### src/rtl/unmix_groups_iter.sv
// unmix_groups_iter: iterative DIZY group (un)mixing for the decryption datapath.
// The state splits into 8 groups of G = SIZE_STATE/8 bits, with g7 as the MSB group.
// Each BUSY cycle applies one group permutation. A transaction with in_rounds = k
// takes k steps. Only one transaction is in flight at a time.
//
// Optional feature macro: DIZY_MIX_DIR_EN adds the in_fwd port, which selects the
// forward or inverse step for the whole transaction.
//
// Ports:
//   clk, rst            clock (rising edge), asynchronous active-high reset
//   in_valid/in_ready   input handshake; in_data/in_rounds are sampled on accept
//   in_fwd              (DIZY_MIX_DIR_EN only) 1 = forward step, 0 = inverse step
//   out_valid/out_ready output handshake; out_data is held until the next result

`ifndef SIZE_STATE
`define SIZE_STATE 64
`endif

module unmix_groups_iter #(
    parameter int unsigned SIZE_STATE = `SIZE_STATE,
    parameter int unsigned CNT_W      = 4
) (
    input  logic                  clk,
    input  logic                  rst,
    input  logic                  in_valid,
    output logic                  in_ready,
    input  logic [SIZE_STATE-1:0] in_data,
    input  logic [CNT_W-1:0]      in_rounds,
`ifdef DIZY_MIX_DIR_EN
    input  logic                  in_fwd,
`endif
    output logic                  out_valid,
    input  logic                  out_ready,
    output logic [SIZE_STATE-1:0] out_data
);

    localparam int unsigned G = SIZE_STATE / 8;

    typedef enum logic [1:0] {IDLE, BUSY, DONE} state_t;

    state_t                  state, state_n;
    logic [CNT_W-1:0]        cnt, cnt_n;
    logic [SIZE_STATE-1:0]   data, data_n;
    logic [SIZE_STATE-1:0]   out_data_n;
    logic [SIZE_STATE-1:0]   step_c;
    logic                    out_valid_n, in_ready_n;

    // Inverse group permutation (new <- old); g7 and g0 stay in place.
    function automatic logic [SIZE_STATE-1:0] inv_step(input logic [SIZE_STATE-1:0] s);
        logic [SIZE_STATE-1:0] r;
        r          = s;
        r[6*G +: G] = s[5*G +: G];
        r[5*G +: G] = s[3*G +: G];
        r[4*G +: G] = s[1*G +: G];
        r[3*G +: G] = s[6*G +: G];
        r[2*G +: G] = s[4*G +: G];
        r[1*G +: G] = s[2*G +: G];
        return r;
    endfunction

`ifdef DIZY_MIX_DIR_EN
    logic fwd, fwd_n;

    // Forward group permutation (new <- old); the inverse of inv_step.
    function automatic logic [SIZE_STATE-1:0] fwd_step(input logic [SIZE_STATE-1:0] s);
        logic [SIZE_STATE-1:0] r;
        r          = s;
        r[6*G +: G] = s[3*G +: G];
        r[5*G +: G] = s[6*G +: G];
        r[4*G +: G] = s[2*G +: G];
        r[3*G +: G] = s[5*G +: G];
        r[2*G +: G] = s[1*G +: G];
        r[1*G +: G] = s[4*G +: G];
        return r;
    endfunction

    assign step_c = fwd ? fwd_step(data) : inv_step(data);
`else
    assign step_c = inv_step(data);
`endif

    // State and output registers.
    always_ff @(posedge clk or posedge rst) begin
        if (rst) begin
            state     <= IDLE;
            cnt       <= '0;
            data      <= '0;
            out_data  <= '0;
            out_valid <= 1'b0;
            in_ready  <= 1'b1;
`ifdef DIZY_MIX_DIR_EN
            fwd       <= 1'b0;
`endif
        end else begin
            state     <= state_n;
            cnt       <= cnt_n;
            data      <= data_n;
            out_data  <= out_data_n;
            out_valid <= out_valid_n;
            in_ready  <= in_ready_n;
`ifdef DIZY_MIX_DIR_EN
            fwd       <= fwd_n;
`endif
        end
    end

    // Next-state and next-output logic.
    always_comb begin
        state_n    = state;
        cnt_n      = cnt;
        data_n     = data;
        out_data_n = out_data;
`ifdef DIZY_MIX_DIR_EN
        fwd_n      = fwd;
`endif
        case (state)
            IDLE: begin
                if (in_valid) begin
                    data_n = in_data;
                    cnt_n  = in_rounds;
`ifdef DIZY_MIX_DIR_EN
                    fwd_n  = in_fwd;
`endif
                    if (in_rounds == '0) begin
                        state_n    = DONE;
                        out_data_n = in_data;
                    end else begin
                        state_n = BUSY;
                    end
                end
            end
            BUSY: begin
                data_n = step_c;
                cnt_n  = cnt - CNT_W'(1);
                // The step that empties the counter publishes the result.
                if (cnt == CNT_W'(1)) begin
                    state_n    = DONE;
                    out_data_n = step_c;
                end
            end
            DONE: begin
                if (out_ready) begin
                    state_n = IDLE;
                end
            end
            default: state_n = IDLE;
        endcase
        out_valid_n = (state_n == DONE);
        in_ready_n  = (state_n == IDLE);
    end

endmodule
### config.mk
export PLATFORM = ihp-sg13g2
export DESIGN_NAME = unmix_groups_iter
export DESIGN_NICKNAME = d
export VERILOG_FILES = /design/src/rtl/unmix_groups_iter.sv
export SDC_FILE = /design/constraint.sdc
export NUM_CORES = 1
export LEC_CHECK = 0
export ABC_AREA = 1
export ABC_CLOCK_PERIOD_IN_PS = 6500
export BUFFER_PORTS_ARGS = -buffer_cell sg13g2_buf_4
export CORE_UTILIZATION = 35
export CTS_CLUSTER_DIAMETER = 80
export DETAILED_ROUTE_END_ITERATION = 6
export PLACE_DENSITY = 0.61
export REMOVE_ABC_BUFFERS = 1
export SETUP_SLACK_MARGIN = 0.3
export SLEW_MARGIN = 30
export SYNTH_ARGS = -nofsm -noshare
export SYNTH_HDL_FRONTEND = slang
export SYNTH_SLANG_ARGS = --single-unit
### constraint.sdc
create_clock -name clk -period 6.5 [get_ports clk]
set_input_delay 0.975 -clock clk [delete_from_list [all_inputs] [get_ports clk]]
set_output_delay 0.975 -clock clk [all_outputs]
set_load 0.03 [all_outputs]
==> results.sh, run 1 <==
export IMPL_crit_type="in2reg"
export IMPL_firstDrtPassIters=4
export IMPL_worst_setup_path_end_kind="register"
export IMPL_tritoncts="done"
export IMPL_post_route_period_util=0.3595
export IMPL_worstMarginPinSlew_ps=249.8
export IMPL_clk_root_buffer_cell="sg13g2_buf_8"
export IMPL_core_area_mm2=0.03353
export IMPL_synth_avg_cell_area_um2=16.06
export IMPL_cts_buffers=49
export IMPL_setup_reg_to_reg_worst_slack_ps=4550
export IMPL_insertion_delay_ps=370
export IMPL_dieArea_mm2=0.04845
export IMPL_clkSlewWorstSetupHoldPaths_ps=20
export IMPL_fanout_violations=1
export IMPL_dpl_cell_area_mm2=0.01383
export IMPL_finClkSkew_ps=6.247
export IMPL_taps=0
export IMPL_post_cts_setup_buffers=0
export IMPL_setup_tns_final_ps=0
export IMPL_number_of_placed_i_o_pins=138
export IMPL_terminating_pin_of_the_worst_hold_path="out_data[22]$_DFFE_PP0P_"
export IMPL_estimated_wirelength_of_the_detail_placed_design_um=18020
export IMPL_vdd_ir_drop_max_uv=4988
export IMPL_cts_hold_fix_buffers=0
export IMPL_timing_rr_end="out_data[35]$_DFFE_PP0P_"
export IMPL_routedWlPerCell_um=23.11
export IMPL_num_nets_final=1049
export IMPL_whs_path_depth=2
export IMPL_vias_per_cell=5.373
export IMPL_final_cell_area_mm2=0.01538
export IMPL_groute_usage_overall=0.06390
export IMPL_grt_ovfl_total=0
export IMPL_antenna_cells=0
export IMPL_drt_total_wl_um=22700
export IMPL_post_synth_instance_area_mm2=0.01199
export IMPL_timing_final_setup_violations=0
export IMPL_antenna_violations_before_repair=0
export IMPL_h_tree_depth=5
export IMPL_fin_worst_hold_slack_ps=286.6
export IMPL_layout_drive_gt1_share=0.2587
export IMPL_crit_path_max_fanout=8
export IMPL_std_cell_rows=48
export IMPL_initialDrtViolationCount=211
export IMPL_grt_first_pass_wirelength_um=35840
export IMPL_netlist_instances=747
export IMPL_final_util=0.4586
export IMPL_routabilityCongestion=0.5230
export IMPL_drc=0
export IMPL_timing_critical_path_slowest_stage_cell="sg13g2_buf_1"
export IMPL_port_buffers=137
export IMPL_total_power_uw=4145
export IMPL_leakage_uw=1.251
export IMPL_dr_total_vias=5276
export IMPL_failed_checks="max-fanout violations"
export IMPL_floorplan_initialDensity=0.3577
export IMPL_sinks_on_the_clock_net=135
export IMPL_cts_max_path_buffers=3
export IMPL_via_count_of_the_first_global_routing_pass=5740
export IMPL_syn_to_final_growth_pct=28.21
export IMPL_yosys_cell_types_count=21
export IMPL_cp_num_buf_inv=6
export IMPL_worst_hold_startpoint="out_data[22]$_DFFE_PP0P_"
export IMPL_die_x_um=220.1
export IMPL_regToRegStartpoint="state[0]$_DFF_PP0_"
export IMPL_critical_path_max_stage_delay_ps=270
export IMPL_grt_max_degree=17
export IMPL_hold_path_class="reg2reg"
export IMPL_ctsResizeCount=0
export IMPL_timing_critical_path_max_delay_family="buffers and inverters"
export IMPL_power_per_cell_area_mw_per_mm2=269.5
export IMPL_worst_path_most_repeated_cell="sg13g2_buf_1"
export IMPL_synth_seq_cells=135
export IMPL_antenna_left=0
export IMPL_worst_setup_path_start_kind="input pin"
export IMPL_critical_path_required_ps=6750
export IMPL_ys_seq_area_frac=0.5514
export IMPL_timing_critical_path_depth=11
export IMPL_min_period_ps=2337
export IMPL_reg2regPathDepth=11
export IMPL_outcome="complete, but fails checks"
export IMPL_max_clock_freq_ghz=0.4280
export IMPL_max_cap_viol_count=0
export IMPL_max_slew_margin_rel=0.9004
export IMPL_finalHoldViolations=0
export IMPL_dieHeight_um=220.1
export IMPL_rsz0062_at_grt="false"
export IMPL_ys_warnings_count=1
export IMPL_timing_final_max_slew_violations=0
export IMPL_arrival_ps=2580
export IMPL_cp_cell_sequence="buf_4 > inv_1 > nand3_1 > nand2_1 > nand2_2 > buf_1 > buf_1 > buf_1 > buf_1 > nand2_2 > nand2_1"
per-stage QoR:
step / cells / setup slack [ps]
CTS: 982 / 4168
global route: 982 / 4023
floorplan: 698 / 2996
finish: 982 / 4163
global placement: 926 / 3845
detailed placement: 926 / 3777
cell type report:
cell class                 instances  area [um2]
clock buffer                      49        1504
sequential                       135        6613
clock inverter                     7       38.10
timing repair buffer             228        2649
inverter                          77       426.4
fill                            2005       18150
multi-input combinational        486        4146
power breakdown:
part / internal, uW / total, uW / switching [uW]
logic: 487 / 1310 / 822
registers: 1680 / 1800 / 120
clock network: 731 / 1030 / 302
total: 2900 / 4140 / 1240
registers in the layout, indices dropped and copies added (netlist names):
signal / cells
state: 1
out_valid: 1
out_data: 64
data: 64
cnt: 4
in_ready: 1
how the worst max path moves through the flow:
stage / end / from
after detailed placement: out_data[35]$_DFFE_PP0P_ / in_rounds[1]
after global placement: out_data[14]$_DFFE_PP0P_ / in_rounds[1]
after floorplan: out_data[53]$_DFFE_PP0P_ / in_valid
after global routing: out_data[15]$_DFFE_PP0P_ / in_rounds[1]
final: out_data[14]$_DFFE_PP0P_ / in_rounds[1]
after CTS: out_data[14]$_DFFE_PP0P_ / in_rounds[1]
synth_stat cells, drive strengths merged:
master / n / area [um2]
nand3: 69 / 626.0
nor3: 1 / 9.072
nand2b: 1 / 9.072
nand2: 267 / 2166
dfrbpq: 135 / 6613
inv: 77 / 426.4
buf: 49 / 807.4
a21oi: 4 / 36.29
nor2: 10 / 76.20
nand4: 1 / 10.89
o21ai: 130 / 1179
a22oi: 1 / 10.85
nand3b: 1 / 12.70
or2: 1 / 9.072
tightest hold or removal path, stage by stage, from the launching register on:
cell	delay [ps]
sg13g2_dfrbpq_1	180
sg13g2_nand2_2	40
sg13g2_nand2_1	40
cell families (layout without fill, tap and decap cells):
family,after synthesis,count (layout),synth area share
buffers and inverters,126,361,0.1029
AND/OR/NAND/NOR,351,351,0.2434
AO/OA/AOI/OAI,135,135,0.1023
flip-flops,135,135,0.5514
placed cells by master, fill, tap and decap left out, types with 4 or more instances in the layout:
master and instances:
sg13g2_a21oi_1 4, sg13g2_buf_1 91, sg13g2_buf_16 16, sg13g2_buf_4 137
sg13g2_buf_8 33, sg13g2_dfrbpq_1 135, sg13g2_inv_1 80, sg13g2_inv_2 4
sg13g2_nand2_1 204, sg13g2_nand2_2 63, sg13g2_nand3_1 69, sg13g2_nor2_1 9
sg13g2_o21ai_1 130
metal layers:
| layer | vias to the layer above | GRT usage | routed length (um) |
|---|---|---|---|
| Metal2 | 2255 | 0.1469 | 11670 |
| Metal4 | 0 | 0.0006345 | 327 |
| Metal5 | - | 0 | 0 |
| Metal3 | 66 | 0.1112 | 10700 |
| Metal1 | 2955 | - | - |
No activity file was read; power rests on OpenSTA's default activity.
==> run 2: changes to the inputs <==
Settings changed: ABC_AREA 1 to 0, ABC_CLOCK_PERIOD_IN_PS 6500 to 2300, PLACE_DENSITY 0.61 to 0.62.
Clock period 6.5 ns to 2.3 ns, I/O delays scaled along.
==> run 2 against run 1 <==
Against the previous run:
- the flow still finishes with violations (max-fanout violations)
- via count is 31% lower
- clock power grew to 2.8 times the previous value
- register-to-register slack worse by 3700 ps
- first-iteration DRC count is 39% lower
- flip-flop and latch count stayed put
- combinational power grew to 3.0 times the previous value
- power grew to 2.9 times the previous value
- sequential share of layout area is 2.6 points higher
- largest cell class unchanged
- largest power group unchanged
==> results.sh, run 2 <==
export IMPL_outcome="complete, but fails checks"
export IMPL_failed_checks="max-fanout violations"
export IMPL_metal3_usage=0.1068
export IMPL_ys_warnings_count=1
export IMPL_p_sw_frac=0.2402
export IMPL_yosysMostFrequentCell="sg13g2_mux2_1"
export IMPL_clk_root_buffer_cell="sg13g2_buf_8"
export IMPL_grt_first_pass_wirelength_um=31440
export IMPL_share_of_synthesized_cell_area_in_and_or_nand_and_nor_gates=0.01931
export IMPL_port_buffers=137
export IMPL_routedWlPerCell_um=32.88
export IMPL_leakage_uw=1.159
export IMPL_initialDrtViolationCount=128
export IMPL_insertion_delay_ps=370
export IMPL_groute_usage_overall=0.06199
export IMPL_vdd_ir_drop_max_uv=12410
export IMPL_setup_tns_final_ps=0
export IMPL_critical_path_required_ps=2540
export IMPL_power_sequential_fraction=0.438
export IMPL_num_nets_final=684
export IMPL_dr_total_vias=3666
export IMPL_estimated_wirelength_of_the_detail_placed_design_um=15560
export IMPL_netlist_instances=390
export IMPL_cp_startpoint="state[0]$_DFF_PP0_"
export IMPL_synth_largest_area_cell="sg13g2_dfrbpq_1"
export IMPL_layout_drive_gt1_share=0.3323
export IMPL_power_internal_uw=9194
export IMPL_antenna_cells=0
export IMPL_power_switching_uw=2907
export IMPL_finalHoldViolations=0
export IMPL_rsz0062_at_grt="false"
export IMPL_finClkSkew_ps=5.492
export IMPL_firstDrtPassIters=4
export IMPL_total_power_uw=12100
export IMPL_crit_type="reg2reg"
export IMPL_taps=0
export IMPL_vias_per_cell=5.942
export IMPL_xor_and_xnor_area_share_after_synthesis=0
export IMPL_cts_buffers=49
export IMPL_dieArea_mm2=0.04504
export IMPL_routabilityCongestion=0.5280
export IMPL_fanout_violations=1
export IMPL_worst_hold_startpoint="in_rounds[3]"
export IMPL_floorplan_initialDensity=0.3579
export IMPL_arrival_ps=1730
export IMPL_max_cap_viol_count=0
export IMPL_timing_final_max_slew_violations=0
export IMPL_antenna_violations_before_repair=0
export IMPL_syn_to_final_growth_pct=32.00
export IMPL_clkSlewWorstSetupHoldPaths_ps=30
export IMPL_busiest_layer="Metal2"
export IMPL_min_period_ps=1492
export IMPL_gate_power_share=0.321
export IMPL_use_metal2=0.1447
export IMPL_grt_ovfl_total=0
export IMPL_cts_hold_fix_buffers=0
export IMPL_mostFrequentLayoutCells="sg13g2_mux2_1, sg13g2_buf_4, sg13g2_dfrbpq_1"
export IMPL_layout_commonest_cell="sg13g2_mux2_1"
export IMPL_worstMarginPinSlew_ps=591.5
export IMPL_grt_use_metal4=0
export IMPL_max_clock_freq_ghz=0.6702
export IMPL_h_tree_depth=5
export IMPL_tritoncts="done"
export IMPL_synth_top_area_share=0.6016
export IMPL_cts_max_path_buffers=3
export IMPL_setup_reg_to_reg_worst_slack_ps=810
export IMPL_die_x_um=212.2
export IMPL_crit_path_max_fanout=8
export IMPL_ctsResizeCount=0
export IMPL_final_util=0.4725
export IMPL_regToRegStartpoint="state[0]$_DFF_PP0_"
export IMPL_antenna_left=0
export IMPL_timing_final_setup_violations=0
export IMPL_multiplexer_area_fraction_after_synthesis=0.3169
export IMPL_worst_setup_path_start_kind="register"
export IMPL_ys_seq_area_frac=0.6016
export IMPL_yosys_cell_types_count=24
export IMPL_post_route_period_util=0.6487
export IMPL_power_per_cell_area_mw_per_mm2=833.9
export IMPL_post_cts_setup_buffers=0
export IMPL_fill_cells=1661
export IMPL_number_of_placed_i_o_pins=138
export IMPL_sinks_on_the_clock_net=135
export IMPL_final_setup_worst_slack_ps=808.0
export IMPL_reg_largest_list="data (64), out_data (64), cnt (4)"
export IMPL_post_synth_instance_area_mm2=0.01099
export IMPL_grt_max_degree=17
export IMPL_synth_avg_cell_area_um2=28.19
export IMPL_max_slew_margin_rel=0.7641
export IMPL_drt_total_wl_um=20280
export IMPL_pwr_share_clk=0.241
export IMPL_core_area_mm2=0.03071
export IMPL_via_count_of_the_first_global_routing_pass=4378
export IMPL_synth_common_cells="sg13g2_mux2_1, sg13g2_dfrbpq_1, sg13g2_buf_2"
export IMPL_synth_seq_cells=135
export IMPL_synth_compound_area_frac=0.01138
export IMPL_preCtsSetupSlack_ps=681.5
export IMPL_postSynth_topFlopCell="sg13g2_dfrbpq_1"
export IMPL_std_cell_rows=46
export IMPL_worst_setup_path_end_kind="register"
export IMPL_drc=0
export IMPL_synth_area_top_cells="sg13g2_dfrbpq_1, sg13g2_mux2_1, sg13g2_buf_16, sg13g2_buf_8, sg13g2_buf_2"
export IMPL_synth_comb_area_leader="multiplexers"
export IMPL_hold_path_class="in2reg"
export IMPL_dieHeight_um=212.2
==> run 2: cell count changes in the layout (fill, tap and decap cells not counted), moves of 46 or more <==
cell / previous run / this run
sg13g2_nand3_1: 69 / 1
sg13g2_mux2_1: 0 / 192
sg13g2_o21ai_1: 130 / 8
sg13g2_buf_1: 91 / 45
sg13g2_nand2_1: 204 / 4
sg13g2_inv_1: 80 / 11
sg13g2_nand2_2: 63 / 0
==> run 2: stage by stage <==
step	hold slack [ps]	cell area, um2	std cells
3_3_place_gp	308.0	12970	561
3_5_place_dp	309.3	12970	561
5_1_grt	144.3	14510	617
4_1_cts	146.3	14510	617
2_1_floorplan	290.3	10460	365
6_report	167.3	14510	617
==> run 2: final cells by class <==
cell class	instances	area (um2)	area share
flip-flops and latches	135	6613	0.4557
multi-input cells	225	3821	0.2633
repair buffers	196	2506	0.1727
clock buffers	49	1504	0.1037
clock inverters	7	38.10	0.002626
inverters	5	29.03	0.002000
==> run 2: path summary, 6_finish.rpt <==
check	endpoint	depth (start not counted)
worst max-delay path	out_data[6]$_DFFE_PP0P_	7
worst min-delay path	cnt[3]$_DFFE_PP0P_	3
worst max register to register	out_data[6]$_DFFE_PP0P_	7
worst min register to register	data[29]$_DFFE_PP0P_	1
max in group asynchronous	data[39]$_DFFE_PP0P_	5
min in group asynchronous	out_data[36]$_DFFE_PP0P_	2
==> run 2: worst max-delay path, stage by stage (launching register included) <==
cell             delay (ps)
sg13g2_dfrbpq_1         230
sg13g2_buf_1            150
sg13g2_nor2b_2           50
sg13g2_and2_1           150
sg13g2_a22oi_1          140
sg13g2_buf_2            180
sg13g2_buf_1            250
sg13g2_mux2_1           220
==> run 2: routing by layer <==
| layer | part of all wire | wire length, um |
|---|---|---|
| Metal2 | 0.53 | 10680 |
| Metal3 | 0.47 | 9579 |
| Metal4 | 0.0011 | 22 |
| Metal5 | 0 | 0 |
==> run 2: cell families after synthesis <==
group | after synthesis
simple gates | 20
flops | 135
buf+inv | 30
mux | 192
compound gates | 13
==> run 2: power by group through the flow <==
stage | combinational (uW) | sequential, uW | clock [uW]
final | 3890 | 5300 | 2910
after global routing | 4170 | 5400 | 3060
after CTS | 3950 | 5320 | 2950
after detailed placement | 3930 | 5330 | 0
after global placement | 3890 | 5320 | 0
after floorplan | 2660 | 5720 | 0
==> run 3: changes to the inputs <==
Settings changed: ABC_AREA 0 to 1, ABC_CLOCK_PERIOD_IN_PS 2300 to 1470, PLACE_DENSITY 0.62 to 0.61.
Clock period 2.3 ns to 1.47 ns, I/O delays scaled along.
==> run 3 against run 2 <==
Against the previous run:
- the run still ends with max-fanout violations unresolved
- sequential power grew 50%
- via count grew 48%
- core utilization grew 0.69 points
- clock power grew 57%
- maximum frequency grew 36%
- first-iteration DRC count grew 70%
- routed wire length grew 19%
- register-to-register slack lost 430 ps
- critical path depth grew 4
- combinational power grew 70%
- worst hold slack lost 140 ps
- non-clock buffer count grew 68
- largest cell class unchanged
- highest routed layer unchanged
==> results.sh, run 3 (same netlist as run 1, synthesis figures left out) <==
export IMPL_worst_setup_path_end_kind="register"
export IMPL_stdcell_count=1018
export IMPL_dieArea_mm2=0.04845
export IMPL_drt_total_wl_um=24080
export IMPL_power_internal_uw=13420
export IMPL_clk_root_buffer_cell="sg13g2_buf_8"
export IMPL_floorplan_initialDensity=0.3577
export IMPL_crit_type="reg2reg"
export IMPL_antenna_left=0
export IMPL_timing_final_setup_violations=0
export IMPL_tritoncts="done"
export IMPL_sinks_on_the_clock_net=135
export IMPL_post_route_period_util=0.7456
export IMPL_layout_drive_gt1_share=0.3212
export IMPL_outcome="complete, but fails checks"
export IMPL_whs_path_depth=3
export IMPL_cp_cell_sequence="inv_2 > nand2_2 > nor2_2 > inv_2 > nand2_2 > buf_8 > buf_8 > buf_8 > buf_8 > nand3_1 > nand2_1"
export IMPL_worstMarginPinSlew_ps=231.6
export IMPL_num_nets_final=1085
export IMPL_port_buffers=137
export IMPL_power_switching_uw=5728
export IMPL_syn_to_final_growth_pct=34.02
export IMPL_grt_ovfl_total=0
export IMPL_max_clock_freq_ghz=0.9123
export IMPL_reg_largest_list="data (64), out_data (64), cnt (4)"
export IMPL_pwr_share_clk=0.239
export IMPL_core_area_mm2=0.03353
export IMPL_firstDrtPassIters=4
export IMPL_routedWlPerCell_um=23.65
export IMPL_std_cell_rows=48
export IMPL_fanout_violations=1
export IMPL_timing_critical_path_slowest_stage_cell="sg13g2_dfrbpq_2"
export IMPL_worst_path_most_repeated_cell="sg13g2_buf_8"
export IMPL_critical_path_required_ps=1710
export IMPL_die_x_um=220.1
export IMPL_insertion_delay_ps=370
export IMPL_power_per_cell_area_mw_per_mm2=1191
export IMPL_gate_power_share=0.345
export IMPL_via_count_of_the_first_global_routing_pass=5802
export IMPL_setup_reg_to_reg_worst_slack_ps=370
export IMPL_antenna_cells=0
export IMPL_initialDrtViolationCount=217
export IMPL_taps=0
export IMPL_grt_max_degree=17
export IMPL_failed_checks="max-fanout violations"
export IMPL_antenna_violations_before_repair=0
export IMPL_min_period_ps=1096
export IMPL_drc=0
export IMPL_vdd_ir_drop_max_uv=18370
export IMPL_clkSlewWorstSetupHoldPaths_ps=30
export IMPL_routabilityCongestion=0.5110
export IMPL_power_sequential_fraction=0.416
export IMPL_max_slew_margin_rel=0.9076
export IMPL_p_sw_frac=0.2992
export IMPL_h_tree_depth=5
export IMPL_finalHoldViolations=0
export IMPL_arrival_ps=1340
export IMPL_hold_path_class="in2reg"
export IMPL_worst_setup_path_start_kind="register"
export IMPL_reg2regPathDepth=11
export IMPL_number_of_placed_i_o_pins=138
export IMPL_critical_path_max_stage_delay_ps=200
export IMPL_groute_usage_overall=0.06752
export IMPL_max_cap_viol_count=0
export IMPL_cts_buffers=49
export IMPL_timing_final_max_slew_violations=0
export IMPL_cts_hold_fix_buffers=0
export IMPL_estimated_wirelength_of_the_detail_placed_design_um=18520
export IMPL_crit_path_max_fanout=8
export IMPL_fin_worst_hold_slack_ps=27.24
export IMPL_leakage_uw=1.219
export IMPL_rsz0062_at_grt="true"
export IMPL_finClkSkew_ps=12.72
export IMPL_vias_per_cell=5.315
export IMPL_dr_total_vias=5411
export IMPL_numPlacedInstances=952
export IMPL_layout_commonest_cell="sg13g2_nand2_1"
export IMPL_grt_first_pass_wirelength_um=37610
export IMPL_mostFrequentLayoutCells="sg13g2_nand2_1, sg13g2_buf_4, sg13g2_dfrbpq_1"
export IMPL_cts_max_path_buffers=3
export IMPL_dieHeight_um=220.1
-- run 3: cell types whose count changed in the layout (fill, tap and decap cells not counted), sizes merged, moves of 68 or more --
cell   previous run  this run
nand3             1        69
nand2             4       267
inv              12        84
buf             245       313
mux2            192         0
o21ai             8       130
-- run 3: path summary, 6_finish.rpt --
path / start / to
setup / recovery: out_valid$_DFF_PP0_ / out_data[59]$_DFFE_PP0P_
hold / removal: in_data[61] / data[61]$_DFFE_PP0P_
setup reg to reg: out_valid$_DFF_PP0_ / out_data[59]$_DFFE_PP0P_
hold reg to reg: out_data[34]$_DFFE_PP0P_ / out_data[34]$_DFFE_PP0P_
max in group asynchronous: rst / out_data[13]$_DFFE_PP0P_
min in group asynchronous: rst / out_data[34]$_DFFE_PP0P_
-- run 3: worst max-delay path: cells and delay by family, from the launching register on --
| family | cells | cell delay (ps) |
|---|---|---|
| flops | 1 | 200 |
| simple gates | 5 | 370 |
| buf+inv | 6 | 410 |
-- run 3: cell type report --
cell class,count,area [um2]
inverters,77,431.8
repair buffers,264,3317
fillers,1967,17460
clock buffers,49,1504
clock inverters,7,38.10
multi-input cells,486,4164
flip-flops and latches,135,6619
-- run 3: power groups by stage --
stage	clock (uW)	sequential, uW	combinational [uW]
after floorplan	0	8540	2760
after global placement	0	7990	6220
after detailed placement	0	8000	6290
after CTS	4630	7980	6460
after global routing	4820	8090	7380
final	4580	7970	6600
-- run 3: metal layers --
layer | routed length (um) | global-route usage | share of wire
Metal4 | 318 | 0.001632 | 0.013
Metal3 | 11150 | 0.1152 | 0.46
Metal5 | 0 | 0 | 0
Metal2 | 12610 | 0.1573 | 0.52
-- run 3: timing repair --
item / 4_1_cts / 5_1_grt
resized for setup: 18 / 29
setup buffers: 4 / 6
endpoints found under the setup margin: 76 / 109
cloned: 0 / 0
pin swaps: 3 / 5
-- run 3: metrics by stage --
step | setup TNS [ps] | total power (uW) | setup WS, ps | utilization | area [um2]
2_1_floorplan | -315670 | 11300 | -1381 | - | 11190
3_5_place_dp | 0 | 14290 | 26.26 | 0.4248 | 14240
5_1_grt | 0 | 20280 | 253.2 | 0.4794 | 16070
4_1_cts | 0 | 19060 | 283.5 | 0.4740 | 15890
6_report | 0 | 19150 | 373.9 | 0.4794 | 16070
3_3_place_gp | 0 | 14220 | 180.0 | 0.4246 | 14240
